[config.mk]
export PLATFORM = asap7
export DESIGN_NAME = fa16_lookup_ctrl
export DESIGN_NICKNAME = d
export VERILOG_FILES = /design/src/rtl/fa16_lookup_ctrl_pkg.sv /design/src/rtl/fa16_match.sv /design/src/rtl/fa16_lookup_ctrl.sv
export SDC_FILE = /design/constraint.sdc
export NUM_CORES = 1
export LEC_CHECK = 0
export BUFFER_PORTS_ARGS = -buffer_cell BUFx2_ASAP7_75t_R
export CORE_MARGIN = 1
export CORE_UTILIZATION = 57
export CORNER = BC
export DETAILED_ROUTE_END_ITERATION = 10
export PLACE_DENSITY = 0.79
export SLEW_MARGIN = 0
export SYNTH_ARGS = -nofsm -noshare
export SYNTH_HDL_FRONTEND = slang
export SYNTH_SLANG_ARGS = --single-unit
[constraint.sdc]
# times in ps, capacitances in fF
create_clock -name clk -period 400 [get_ports clk]
set_input_delay 60 -clock clk [delete_from_list [all_inputs] [get_ports clk]]
set_output_delay 60 -clock clk [all_outputs]
set_load 2 [all_outputs]
[src/rtl/fa16_lookup_ctrl_pkg.sv]
// Shared types for the 16-way fully-associative lookup controller.
// FSM encoding and way count.
package fa16_lookup_ctrl_pkg;

  localparam int NUM_WAYS = 16;

  typedef enum logic [1:0] {
    S_IDLE = 2'd0,
    S_REQ  = 2'd1,
    S_WAIT = 2'd2,
    S_RESP = 2'd3
  } state_e;

endpackage

[src/rtl/fa16_match.sv]
// Tag compare array with lowest-index one-hot of matches and of
// invalid ways.
module fa16_match
  import fa16_lookup_ctrl_pkg::*;
#(
  parameter int TAG_W = 20
) (
  input  logic [NUM_WAYS-1:0]            valid,
  input  logic [NUM_WAYS-1:0][TAG_W-1:0] tags,
  input  logic [TAG_W-1:0]               tag,
  output logic [NUM_WAYS-1:0]            match_vec,
  output logic [NUM_WAYS-1:0]            match_oh,
  output logic [NUM_WAYS-1:0]            inv_oh
);

  logic [NUM_WAYS-1:0] inv;

  always_comb begin
    match_vec = '0;
    for (int i = 0; i < NUM_WAYS; i++) begin
      match_vec[i] = valid[i] && (tags[i] == tag);
    end
  end

  // x & -x isolates the lowest set bit
  assign inv      = ~valid;
  assign match_oh = match_vec & (~match_vec + NUM_WAYS'(1));
  assign inv_oh   = inv & (~inv + NUM_WAYS'(1));

endmodule

[src/rtl/fa16_lookup_ctrl.sv]
// 16-entry fully-associative tag/data store with refill control.
// Optional perf counters under FA16_PERF_CNT_EN.
module fa16_lookup_ctrl
  import fa16_lookup_ctrl_pkg::*;
#(
  parameter int TAG_W  = 20,
  parameter int DATA_W = 32
) (
  input  logic                clk,
  input  logic                rst_n,
  input  logic                lookup_valid,
  output logic                lookup_ready,
  input  logic [TAG_W-1:0]    lookup_tag,
  output logic                resp_valid,
  output logic                resp_hit,
  output logic [DATA_W-1:0]   resp_data,
  output logic                refill_req_valid,
  input  logic                refill_req_ready,
  output logic [TAG_W-1:0]    refill_req_tag,
  input  logic                refill_resp_valid,
  input  logic [DATA_W-1:0]   refill_resp_data,
  input  logic                flush,
  output logic                plru_hit,
  output logic [NUM_WAYS-1:0] plru_hit_sel,
  output logic                plru_wen,
  input  logic [NUM_WAYS-1:0] plru_victim
`ifdef FA16_PERF_CNT_EN
  ,
  output logic [31:0]         perf_hit_cnt,
  output logic [31:0]         perf_miss_cnt
`endif
);

  state_e state_q, state_d;

  logic [NUM_WAYS-1:0]             valid_q;
  logic [NUM_WAYS-1:0][TAG_W-1:0]  tag_q;
  logic [NUM_WAYS-1:0][DATA_W-1:0] data_q;
  logic                            flush_pend_q;

  logic [NUM_WAYS-1:0] match_vec;
  logic [NUM_WAYS-1:0] match_oh;
  logic [NUM_WAYS-1:0] inv_oh;
  logic [NUM_WAYS-1:0] wr_oh;
  logic [DATA_W-1:0]   hit_data;
  logic                any_match;
  logic                any_inv;
  logic                fire;
  logic                hit_fire;
  logic                miss_fire;
  logic                refill_fire;
  logic                clr_valid;

  fa16_match #(
    .TAG_W(TAG_W)
  ) u_match (
    .valid    (valid_q),
    .tags     (tag_q),
    .tag      (lookup_tag),
    .match_vec(match_vec),
    .match_oh (match_oh),
    .inv_oh   (inv_oh)
  );

  assign any_match   = |match_vec;
  assign any_inv     = |inv_oh;
  assign lookup_ready = (state_q == S_IDLE) && !flush;
  assign fire        = lookup_valid && lookup_ready;
  assign hit_fire    = fire && any_match;
  assign miss_fire   = fire && !any_match;
  assign refill_fire = (state_q == S_WAIT) && refill_resp_valid;

  assign refill_req_valid = (state_q == S_REQ);
  assign resp_valid       = (state_q == S_RESP);

  always_comb begin
    hit_data = '0;
    for (int i = 0; i < NUM_WAYS; i++) begin
      if (match_oh[i]) hit_data = hit_data | data_q[i];
    end
  end

  always_comb begin
    state_d      = state_q;
    plru_hit     = 1'b0;
    plru_hit_sel = '0;
    plru_wen     = 1'b0;
    wr_oh        = '0;
    unique case (state_q)
      S_IDLE: begin
        if (hit_fire) begin
          plru_hit     = 1'b1;
          plru_hit_sel = match_oh;
          state_d      = S_RESP;
        end else if (miss_fire) begin
          state_d = S_REQ;
        end
      end
      S_REQ: begin
        if (refill_req_ready) state_d = S_WAIT;
      end
      S_WAIT: begin
        if (refill_resp_valid) begin
          state_d = S_RESP;
          if (any_inv) begin
            plru_hit     = 1'b1;
            plru_hit_sel = inv_oh;
            wr_oh        = inv_oh;
          end else begin
            plru_wen = 1'b1;
            wr_oh    = plru_victim;
          end
        end
      end
      S_RESP: state_d = S_IDLE;
      default: state_d = S_IDLE;
    endcase
  end

  // A pending flush also wipes the way refilled by this transaction
  assign clr_valid =
    ((state_q == S_IDLE) && flush) ||
    ((state_q == S_RESP) && (flush || flush_pend_q));

  always_ff @(posedge clk or negedge rst_n) begin
    if (!rst_n) begin
      state_q        <= S_IDLE;
      valid_q        <= '0;
      flush_pend_q   <= 1'b0;
      resp_hit       <= 1'b0;
      resp_data      <= '0;
      refill_req_tag <= '0;
    end else begin
      state_q <= state_d;
      if (clr_valid) valid_q <= '0;
      else           valid_q <= valid_q | wr_oh;
      if (state_q == S_RESP)
        flush_pend_q <= 1'b0;
      else if (flush && (state_q != S_IDLE))
        flush_pend_q <= 1'b1;
      if (hit_fire) begin
        resp_hit  <= 1'b1;
        resp_data <= hit_data;
      end else if (refill_fire) begin
        resp_hit  <= 1'b0;
        resp_data <= refill_resp_data;
      end
      if (miss_fire) refill_req_tag <= lookup_tag;
    end
  end

  always_ff @(posedge clk) begin
    for (int i = 0; i < NUM_WAYS; i++) begin
      if (wr_oh[i]) begin
        tag_q[i]  <= refill_req_tag;
        data_q[i] <= refill_resp_data;
      end
    end
  end

`ifdef FA16_PERF_CNT_EN
  always_ff @(posedge clk or negedge rst_n) begin
    if (!rst_n) begin
      perf_hit_cnt  <= '0;
      perf_miss_cnt <= '0;
    end else if (flush) begin
      perf_hit_cnt  <= '0;
      perf_miss_cnt <= '0;
    end else begin
      if (hit_fire && (perf_hit_cnt != '1))
        perf_hit_cnt <= perf_hit_cnt + 32'd1;
      if (miss_fire && (perf_miss_cnt != '1))
        perf_miss_cnt <= perf_miss_cnt + 32'd1;
    end
  end
`endif

endmodule

After elaboration in Yosys (flattened, before gate mapping)
Index checks and enable logic that the tools add are counted.

Logic and storage cells: 160. Flip-flop bits (word level): 904.

Reduce and logical (&&, ||, !) cells: 35. Eq/ne operators: 22. Muxes and demuxes: 42. Bitwise logic cells: 21. Add/sub/neg operators: 2.

Operator list (number): 32-bit 2-to-1 mux (18); 32-bit OR (15); 20-bit == test (16); 16-bit 2-to-1 mux (7); 16-bit inverter (3); 16-bit by 1-bit adder with 16-bit output, second input constant (2); 16-bit bitwise AND (2); 16-bit case mux with 2 select lines (1); 16-bit OR reduction (2); 1-bit logical AND (24); 16-bit OR (1); 1-bit 2-to-1 mux (10); 2-bit 2-to-1 mux (4); 2-bit case mux with 4 select lines (1); 2-bit nonzero test (3); 2-bit == test, second input constant (2); 3-bit != test, second input constant (1); 3-bit AND reduction (1); 2-bit by 1-bit == test with 1-bit output, second input constant (1); 1-bit zero test (2); 2-bit zero test (1); 1-bit logical OR (2); 2-bit by 1-bit != test with 1-bit output, second input constant (1); 2-bit != test, second input constant (1); 1-bit case mux with 2 select lines (1).

Logic depth before layout (Yosys ltp)
Gate-level depths: netlist of the first run.

Depth in word-level cells: 37. Depth in mapped cells: 14. Depth with buffers taken out: 9.

Hierarchy
A second synthesis of the first run with hierarchy kept.

Cell total of the unflattened synthesis: 5000. Area, all modules: 631.649 µm².

Modules (own cells, without submodules): fa16_lookup_ctrl (cells each 4386, area each 558.604 µm², instances 1); fa16_match (cells each 614, area each 73.046 µm², instances 1).

Worst setup path after synthesis of the first run
Ideal clock, no wire load.

Kind: input to output. Start point: input lookup_tag[2]. End point: output plru_hit_sel[1]. Stages on the path: 13. Slack: -1.0 ps. Data arrival time: 341.0 ps. Required time: 340.0 ps. Cells stage by stage: BUFx3 > XNOR2x1 > OR4x1 > OR5x1 > OR3x1 > BUFx3 > AND5x2 > AND5x1 > BUFx3 > NOR2x1 > BUFx2 > AND3x1 > AO21x1.

Word-level cells in the longest chain between the ends: 7. Elaborated cells on any way between the ends: 39. Those cells by class: add/sub (1); eq/ne (16); mux (2); bitwise (2); reduce/logical (18).

RTL lines: start: declaration (RTL line fa16_lookup_ctrl.sv:13) `input logic [TAG_W-1:0] lookup_tag,`; 20-bit == test (RTL line fa16_match.sv:21) `match_vec[i] = valid[i] && (tags[i] == tag);`; 1-bit logical AND (RTL line fa16_match.sv:21); 16-bit inverter (RTL line fa16_match.sv:27) `assign match_oh = match_vec & (~match_vec + NUM_WAYS'(1));`; 16-bit by 1-bit adder with 16-bit output (RTL line fa16_match.sv:27); 16-bit bitwise AND (RTL line fa16_match.sv:27); 16-bit 2-to-1 mux (*) (RTL line fa16_lookup_ctrl.sv:91) `if (hit_fire) begin`; 16-bit case mux with 2 select lines (*) (RTL line fa16_lookup_ctrl.sv:89) `unique case (state_q)`; end: declaration (RTL line fa16_lookup_ctrl.sv:24) `output logic [NUM_WAYS-1:0] plru_hit_sel,`.

Every way passes the cells marked *; elsewhere a longest branch is shown, timed or not.

Final worst setup path of the first run
Start point: register tag_q[160] (netlist name). End point: output plru_hit_sel[2].

Word-level cells in the longest chain between the ends: 6.

RTL lines: start: declaration (RTL line fa16_lookup_ctrl.sv:37) `logic [NUM_WAYS-1:0][TAG_W-1:0] tag_q;`; start signal: indexed assignment (RTL line fa16_lookup_ctrl.sv:155) `tag_q[i] <= refill_req_tag;`; 20-bit == test (RTL line fa16_match.sv:21); 1-bit logical AND (RTL line fa16_match.sv:21); 16-bit OR reduction (RTL line fa16_lookup_ctrl.sv:65) `assign any_match = |match_vec;`; 1-bit logical AND (RTL line fa16_lookup_ctrl.sv:69) `assign hit_fire = fire && any_match;`; 16-bit 2-to-1 mux (RTL line fa16_lookup_ctrl.sv:91); 16-bit case mux with 2 select lines (RTL line fa16_lookup_ctrl.sv:89).

Every way passes these cells.

==> out/metrics.cfg, run 1 <==
[outcome]
status=complete, but fails checks
violations=negative setup slack

[logic_synthesis]
async_flop_share_pct=7.965
synth_warnings=1
yosysSeqAreaShare_pct=39.40
synth.distinct_cells=43
syn_avg_cell_area_um2=0.1295
synth_seq_cells=904
syn_area_um2=685.1
synth_ff_type=DFFHQNx1
synth_cells=5288

[cells_and_area]
syn2layout_area_growth_pct=8.826
diodes=0
utilization_pct=62.32
drive_above_1_share_pct=33.96
final_cell_area_um2=745.5
fin_nets=5652
nFillCells=5973

[clocking]
root_buffer=BUFx8
cts_tree=built
cts-htree-levels=2
cts_made_buffers=46
clockBufferDepth=3
cts.sinks=904
clkTransAtPathRegs_ps=15
clk_latency_ps=88

[floorplan]
start_util_pct=57.27
design.die.area_um2=1344
pin_count=148
fp-row-count=128
fp.dieH_um=36.67
die_w_um=36.67
core_area_um2=1196

[detailed_routing]
wl_mm=19.59
num_vias=52640
drtPass1Iterations=6
viasPerCell=8.867
drc_errors=0
m3_length_mm=9.410
wire_per_inst_um=3.300
wl_m2_mm=6.175
drt.antenna.violating_nets=0
dr.first_iter.drc_count=1550
route.m4.wl_mm=3.380

[sta]
rsz0062_at_grt=true
fin_skew_ps=12.96
fmax_mhz=2271
worstMarginPinSlew_ps=211.4
timing.hold.ws_ps=5.511
fin_ws_ps=-40.25
relSlewSlack_pct=33.94
fin_crit_ps=440.2
hold_viol=0
drv_slew=0
post-route-period-util_pct=110.1
setup_viol=17

[setup_path]
worstPathArrival_ps=380
worstSetupPathType=reg -> out
cp_max_fo=5
crit_required_ps=340
rr_worst_depth=13
cp-start-kind=flip-flop
crit_path_end_kind=output pin

[place]
post-dp-hpwl_mm=13.97
place_area_um2=717.9
gp_congestion=0.6554
numPortBuffers=147

[global_routing]
grt_pass1_vias=44450
grt_usage_pct=16.73
grt-ovfl-total=0
grt_max_degree=56
grt_pass1_wl_mm=27.65

[pwr]
leakagePower_nw=527.9
p_per_area_nw_per_um2=13250
ir_drop_uv=6659
p_total_mw=9.877

[run]
drv_cap=0

[min_path]
hold_path_class=in -> async

[what timing repair did]
item                       4_1_cts  5_1_grt
pin swaps                       22       13
cloned                           0        1
hold endpoints to repair        17        0
gates resized for setup         44        3
setup buffers                   30       19
setup endpoints to repair       18       18
hold buffers                     4        0
[stage by stage]
step,setup TNS (ps),setup slack [ps],cells
floorplan,0,3.096,5359
global placement,-148.4,-11.58,5797
detailed placement,-194.8,-16.03,5797
CTS,-576.8,-41.87,5917
global route,-708.3,-49.20,5937
finish,-549.3,-40.25,5937
[layout make-up]
type,count,area [um^2],area share [%]
multi-input cells,3568,365.4,49.02
flip-flops and latches,904,270.0,36.22
repair buffers,619,60.01,8.050
clock buffers,65,18.47,2.478
inverters,367,16.05,2.153
well taps,321,9.360,1.256
tie cells,72,3.149,0.4224
clock inverters,21,3.018,0.4048
[final timing paths]
check                                     start                  to  slack, ps
max                                  tag_q[160]     plru_hit_sel[2]        -40
min                                       rst_n            resp_hit          6
max reg2reg                            tag_q[6]       resp_data[22]         27
min reg2reg                          tag_q[293]          tag_q[293]         38
max in group asynchronous                 rst_n  refill_req_tag[11]        299
min in group clk           refill_resp_data[13]         data_q[269]          8
[registers in the layout, indices dropped and copies added, names as in the netlist]
| register | flops |
|---|---|
| data_q | 512 |
| tag_q | 320 |
| resp_data | 32 |
| refill_req_tag | 20 |
| valid_q | 16 |
| state_q | 2 |
| flush_pend_q | 1 |
| resp_hit | 1 |
[cell usage after synthesis, drive strengths merged (72+ instances only)]
library cell / count / share of area, %
AND2: 407 / 5.2
AND3: 143 / 1.8
AND4: 120 / 1.8
AND5: 81 / 1.4
AO21: 626 / 8.0
AOI21: 74 / 1.3
BUF: 449 / 5.1
DFFASRHQN: 72 / 4.0
DFFHQN: 832 / 35
INV: 367 / 2.3
NAND2: 389 / 5.0
NOR2: 422 / 5.4
OA21: 380 / 5.7
OR4: 141 / 2.1
OR5: 90 / 1.5
XNOR2: 117 / 2.7
XOR2: 122 / 2.9
[report_power, final]
group	switching [mW]	internal, mW
Combinational	1.35	1.28
Sequential	0.423	4.15
Clock	1.31	1.37
[critical path: stages (launching register included)]
cell      delay (ps)
DFFHQNx1          56
XNOR2x2           31
OR4x1             27
OR4x1             28
OA222x2           26
AND2x2            18
AND5x2            25
OR2x2             21
OR4x1             30
OAI21x1           11
BUFx3             20
[cells by family (layout without fill, tap and decap cells)]
family,count (synthesis),in the layout,share of synthesized area [%]
simple gates,1953,1954,26.69
compound gates,1375,1375,20.90
flops,904,904,39.40
buf+inv,816,1072,7.396
xor+xnor,239,239,5.606
other cells,1,72,0.006385
[cells in the final DEF, fill, tap and decap left out, drive strengths merged, types with 72 or more instances in the layout]
cell type and instances:
NOR2 422, XOR2 122, AO21 626, AND2 408
AND3 143, OR4 141, XNOR2 117, OA21 380
DFFHQN 832, DFFASRHQN 72, AND4 120, INV 385
AOI21 74, TIEHI 72, BUF 684, NAND2 389
AND5 81, OR5 90
[metal layers]
layer | share of wire, % | up-vias | global-route usage [%]
M1 | - | 18650 | -
M2 | 32 | 28620 | 37.77
M3 | 48 | 4872 | 34.28
M4 | 17 | 495 | 6.134
M5 | 3.1 | 14 | 3.438
M6 | 0.092 | 2 | 0
M7 | 0 | - | 0
Power figures use the tool's default switching activity.
==> run 2: changes to the inputs <==
--- a/config.mk
+++ b/config.mk
@@ -6,11 +6,14 @@
 export NUM_CORES = 1
 export LEC_CHECK = 0
 export BUFFER_PORTS_ARGS = -buffer_cell BUFx2_ASAP7_75t_R
+export CELL_PAD_IN_SITES_DETAIL_PLACEMENT = 2
+export CELL_PAD_IN_SITES_GLOBAL_PLACEMENT = 2
 export CORE_MARGIN = 1
-export CORE_UTILIZATION = 57
+export CORE_UTILIZATION = 38
 export CORNER = BC
 export DETAILED_ROUTE_END_ITERATION = 10
-export PLACE_DENSITY = 0.79
+export PLACE_DENSITY_LB_ADDON = 0.1
+export SETUP_SLACK_MARGIN = 2.0
 export SLEW_MARGIN = 0
 export SYNTH_ARGS = -nofsm -noshare
 export SYNTH_HDL_FRONTEND = slang
==> out/metrics.cfg, run 2 (synthesized netlist as in run 1, its figures left out) <==
[outcome]
status=complete, but fails checks
violations=negative setup slack

[floorplan]
fp-row-count=156
pin_count=148
start_util_pct=38.37
fp.dieH_um=44.46
core_area_um2=1785
die_w_um=44.46
design.die.area_um2=1977

[detailed_routing]
routed.top_layer=M7
drc_errors=0
wl_m2_mm=10.06
wire_per_inst_um=3.960
wl_mm=24.26
dr.first_iter.drc_count=1158
viasPerCell=8.760
m3_length_mm=11.66
drt.antenna.violating_nets=0
drtPass1Iterations=5
num_vias=53660
route.m4.wl_mm=2.069

[cells_and_area]
mostFrequentLayoutCell=DFFHQNx1
syn2layout_area_growth_pct=10.66
final_cell_area_um2=758.1
final_cell_mix=DFFHQNx1 (819), AO21x1 (616), BUFx3 (449), NOR2x1 (420), AND2x2 (405)
top_regs=data_q: 512 flops, tag_q: 320 flops, resp_data: 32 flops
diodes=0
fin_nets=5767
drive_above_1_share_pct=35.55
regMostFlops=data_q
largest_reg_flops=512

[setup_path]
crit_path_end_kind=output pin
cp-start-kind=flip-flop
worstSetupPathType=reg -> out
crit_required_ps=340
cp_max_fo=4
rr_worst_depth=11
worstPathArrival_ps=387

[global_routing]
grt_max_degree=71
grt_usage_pct=14.29
grt_pass1_vias=47400
grt_pass1_wl_mm=33.24
grt-ovfl-total=0

[run]
drv_cap=0

[clocking]
root_buffer=BUFx8
cts-htree-levels=2
clockBufferDepth=3
clkTransAtPathRegs_ps=18
clk_latency_ps=91
cts.sinks=904
cts_tree=built
cts_made_buffers=51

[pwr]
ir_drop_uv=5968
p_per_area_nw_per_um2=13250
p_total_mw=10.04
leakagePower_nw=542.2

[min_path]
hold_path_class=in -> reg
min_delay_path_depth=2

[sta]
worstMarginPinSlew_ps=192.4
rsz0062_at_grt=true
drv_slew=0
timing.hold.ws_ps=10.45
relSlewSlack_pct=39.86
post-route-period-util_pct=111.7
fmax_mhz=2239
setup_viol=17
tns_ps=-675.1
fin_ws_ps=-46.64
fin_skew_ps=14.15
hold_viol=0
fin_crit_ps=446.6

[place]
post-dp-hpwl_mm=17.75
numPortBuffers=147
place_area_um2=728.4
gp_congestion=0.6141

[run 2: per-layer routing]
| layer | up-vias | GRT usage [%] |
|---|---|---|
| M3 | 2748 | 29.19 |
| M4 | 250 | 3.377 |
| M1 | 18880 | - |
| M5 | 2 | 1.999 |
| M6 | 2 | 0 |
| M2 | 31780 | 34.92 |
| M7 | - | 0 |
[run 2: where the power goes]
part / total, mW / leakage, nW / internal (mW) / switching, mW
registers: 4.58 / 128 / 4.15 / 0.428
clock network: 2.72 / 20.4 / 1.40 / 1.31
logic: 2.75 / 394 / 1.32 / 1.43
[run 2: worst paths after layout]
kind	from	end	slack (ps)
worst min register to register	tag_q[297]	tag_q[297]	38
min in group asynchronous	rst_n	resp_data[17]	14
max in group asynchronous	rst_n	valid_q[0]	331
worst max-delay path	tag_q[2]	plru_hit_sel[2]	-47
worst min-delay path	refill_resp_data[22]	data_q[502]	10
worst max register to register	tag_q[112]	resp_data[4]	21
[run 2: worst max-delay path, stage by stage, from the launching register on]
cell	delay, ps
DFFHQNx1	48
AND2x2	23
OR5x1	32
OR4x1	30
OR3x1	26
AND5x2	28
AND5x2	24
OR2x2	22
OR4x1	32
OAI21x1	8
BUFx3	19
[run 2: final cells by class]
class	count	area [um^2]
Multi-Input combinational cell	3567	365.8
Timing Repair Buffer	730	70.01
Sequential cell	904	270.1
Tap cell	391	11.40
Tie cell	72	3.149
Clock buffer	85	19.96
Clock inverter	10	1.633
Fill cell	10890	1027
Inverter	367	16.05
[run 2: metrics by stage]
step	setup WS, ps	instances	util [%]
floorplan	3.096	5359	-
global placement	-20.63	5959	40.80
detailed placement	-24.08	5959	40.80
CTS	-56.80	6098	42.31
global route	-58.04	6126	42.46
finish	-46.64	6126	42.46
[run 2: timing repair]
item                                    4_1_cts  5_1_grt
setup buffers                                36       29
endpoints found under the hold margin        23        0
pin swaps                                    23       35
gates resized for setup                      45        6
hold buffers                                  8        0
endpoints found under the setup margin       18       18
==> run 3: changes to the inputs <==
==> constraint.sdc (replaced) <==
# times in ps, capacitances in fF
create_clock -name clk -period 400 [get_ports clk]
set_input_delay 20 -clock clk [delete_from_list [all_inputs] [get_ports clk]]
set_output_delay 20 -clock clk [all_outputs]
set_load 2 [all_outputs]
==> out/metrics.cfg, run 3 (synthesized netlist as in run 1, its figures left out) <==
[sta]
relSlewSlack_pct=41.13
worstMarginPinSlew_ps=188.4
timing.hold.ws_ps=8.582
hold_viol=0
setup_viol=16
rsz0062_at_grt=true
fin_ws_ps=-15.45
fmax_mhz=2407
drv_slew=0
fin_crit_ps=415.5
tns_ps=-106.4
fin_skew_ps=12.15
post-route-period-util_pct=103.9

[setup_path]
cp_max_fo=6
cp-start-kind=flip-flop
worstSetupPathType=reg -> out
worstPathArrival_ps=395
crit_path_end_kind=output pin
crit_required_ps=380

[floorplan]
die_w_um=44.46
pin_count=148
fp-row-count=156
start_util_pct=38.37
design.die.area_um2=1977
core_area_um2=1785
fp.dieH_um=44.46

[pwr]
p_per_area_nw_per_um2=13290
comb_power_share_pct=27.1
p_sw_mw=3.198
p_int_mw=6.892
power.share.switching_pct=31.69
p_total_mw=10.09
p_clk_share_pct=27.6
power_frac_seq_pct=45.3
leakagePower_nw=533.8
ir_drop_uv=5810

[clocking]
clk_latency_ps=91
clockBufferDepth=3
cts-htree-levels=2
cts.sinks=904
root_buffer=BUFx8
clkTransAtPathRegs_ps=23
cts_made_buffers=51
cts_tree=built

[global_routing]
grt-ovfl-total=0
grt_pass1_wl_mm=33.34
grt_pass1_vias=47190
grt_usage_pct=14.35
grt_max_degree=53

[cells_and_area]
syn2layout_area_growth_pct=10.79
mostFrequentLayoutCell=DFFHQNx1
largest_reg_flops=512
utilization_pct=42.51
drive_above_1_share_pct=36.35
final_cell_mix=DFFHQNx1 (814), AO21x1 (618), BUFx2 (426), NOR2x1 (421), AND2x2 (405)
diodes=0
top_regs=data_q: 512 flops, tag_q: 320 flops, resp_data: 32 flops
regMostFlops=data_q
final_cells=6196
fin_nets=5838

[detailed_routing]
drt.antenna.violating_nets=0
viasPerCell=8.701
route.m4.wl_mm=1.802
drc_errors=0
wire_per_inst_um=3.961
wl_mm=24.54
wl_m2_mm=10.10
num_vias=53910
drtPass1Iterations=7
m3_length_mm=12.19
dr.first_iter.drc_count=1109

[run]
drv_cap=0

[place]
dpl.cell_count=5718
post-dp-hpwl_mm=16.78
gp_congestion=0.6193
numPortBuffers=147

[min_path]
hold_path_class=in -> reg

[outcome]
violations=negative setup slack
status=complete, but fails checks

==> run 3: cell count changes in the layout (fill, tap and decap cells not counted), moves of 5 or more <==
cell | before | now
BUFx2 | 157 | 426
BUFx3 | 449 | 287
BUFx6f | 138 | 85
BUFx4 | 2 | 8
DFFHQNx1 | 819 | 814
DFFHQNx2 | 13 | 18
==> run 3: power by group through the flow <==
stage / registers, mW / logic (mW) / clock network (mW)
6_report: 4.57 / 2.74 / 2.78
4_1_cts: 4.58 / 2.69 / 2.81
3_5_place_dp: 4.69 / 2.55 / 0
2_1_floorplan: 4.60 / 2.00 / 0
5_1_grt: 4.59 / 2.84 / 2.90
3_3_place_gp: 4.69 / 2.54 / 0
==> run 3: layer usage <==
metal | vias to the layer above | part of all wire [%] | global-route usage (%)
M7 | - | 0 | 0
M6 | 2 | 0 | 0
M2 | 31990 | 41 | 34.50
M1 | 19020 | - | -
M4 | 271 | 7.3 | 2.581
M3 | 2623 | 50 | 30.49
M5 | 4 | 1.8 | 1.900
==> run 3: stage by stage <==
stage	worst slack, ps	area, um^2
after floorplan	60.02	688.2
after global placement	14.53	704.2
after detailed placement	10.48	704.2
after CTS	-27.05	754.9
after global routing	-27.24	759.0
final	-15.45	759.0
==> run 3: worst max-delay path, stage by stage, from the launching register on <==
cell and delay [ps]:
DFFHQNx1 58, XNOR2x2 32, OR4x1 26, OR4x1 27
OA222x2 28, AND2x4 19, AND5x2 22, NOR2x2 12
BUFx6f 18, AND4x1 22, AO21x2 16, BUFx3 15
==> run 3: timing repair <==
item / 4_1_cts / 5_1_grt
setup buffers: 56 / 38
pin swaps: 28 / 24
hold endpoints to repair: 852 / 0
hold buffers: 285 / 0
cloned: 7 / 4
endpoints found under the setup margin: 17 / 25
gates resized for setup: 64 / 23
==> run 3: area by class of cell <==
class                   instances  area, um^2
well taps                     391       11.40
multi-input cells            3569       366.0
inverters                     367       16.05
clock buffers                  82       20.35
tie cells                      72       3.149
fillers                     10990        1027
flip-flops and latches        904       270.2
clock inverters                12       2.027
repair buffers                799       69.78
==> run 3: final timing paths <==
check / start / to / slack (ps) / cells after the start
setup / recovery: tag_q[165] / plru_hit_sel[4] / -15 / 11
hold / removal: refill_resp_data[0] / resp_data[0] / 9 / 7
setup reg to reg: tag_q[95] / resp_data[9] / 9 / 13
hold reg to reg: tag_q[293] / tag_q[293] / 38 / 1
max in group asynchronous: rst_n / valid_q[10] / 319 / 8
min in group asynchronous: rst_n / resp_data[14] / 18 / 7
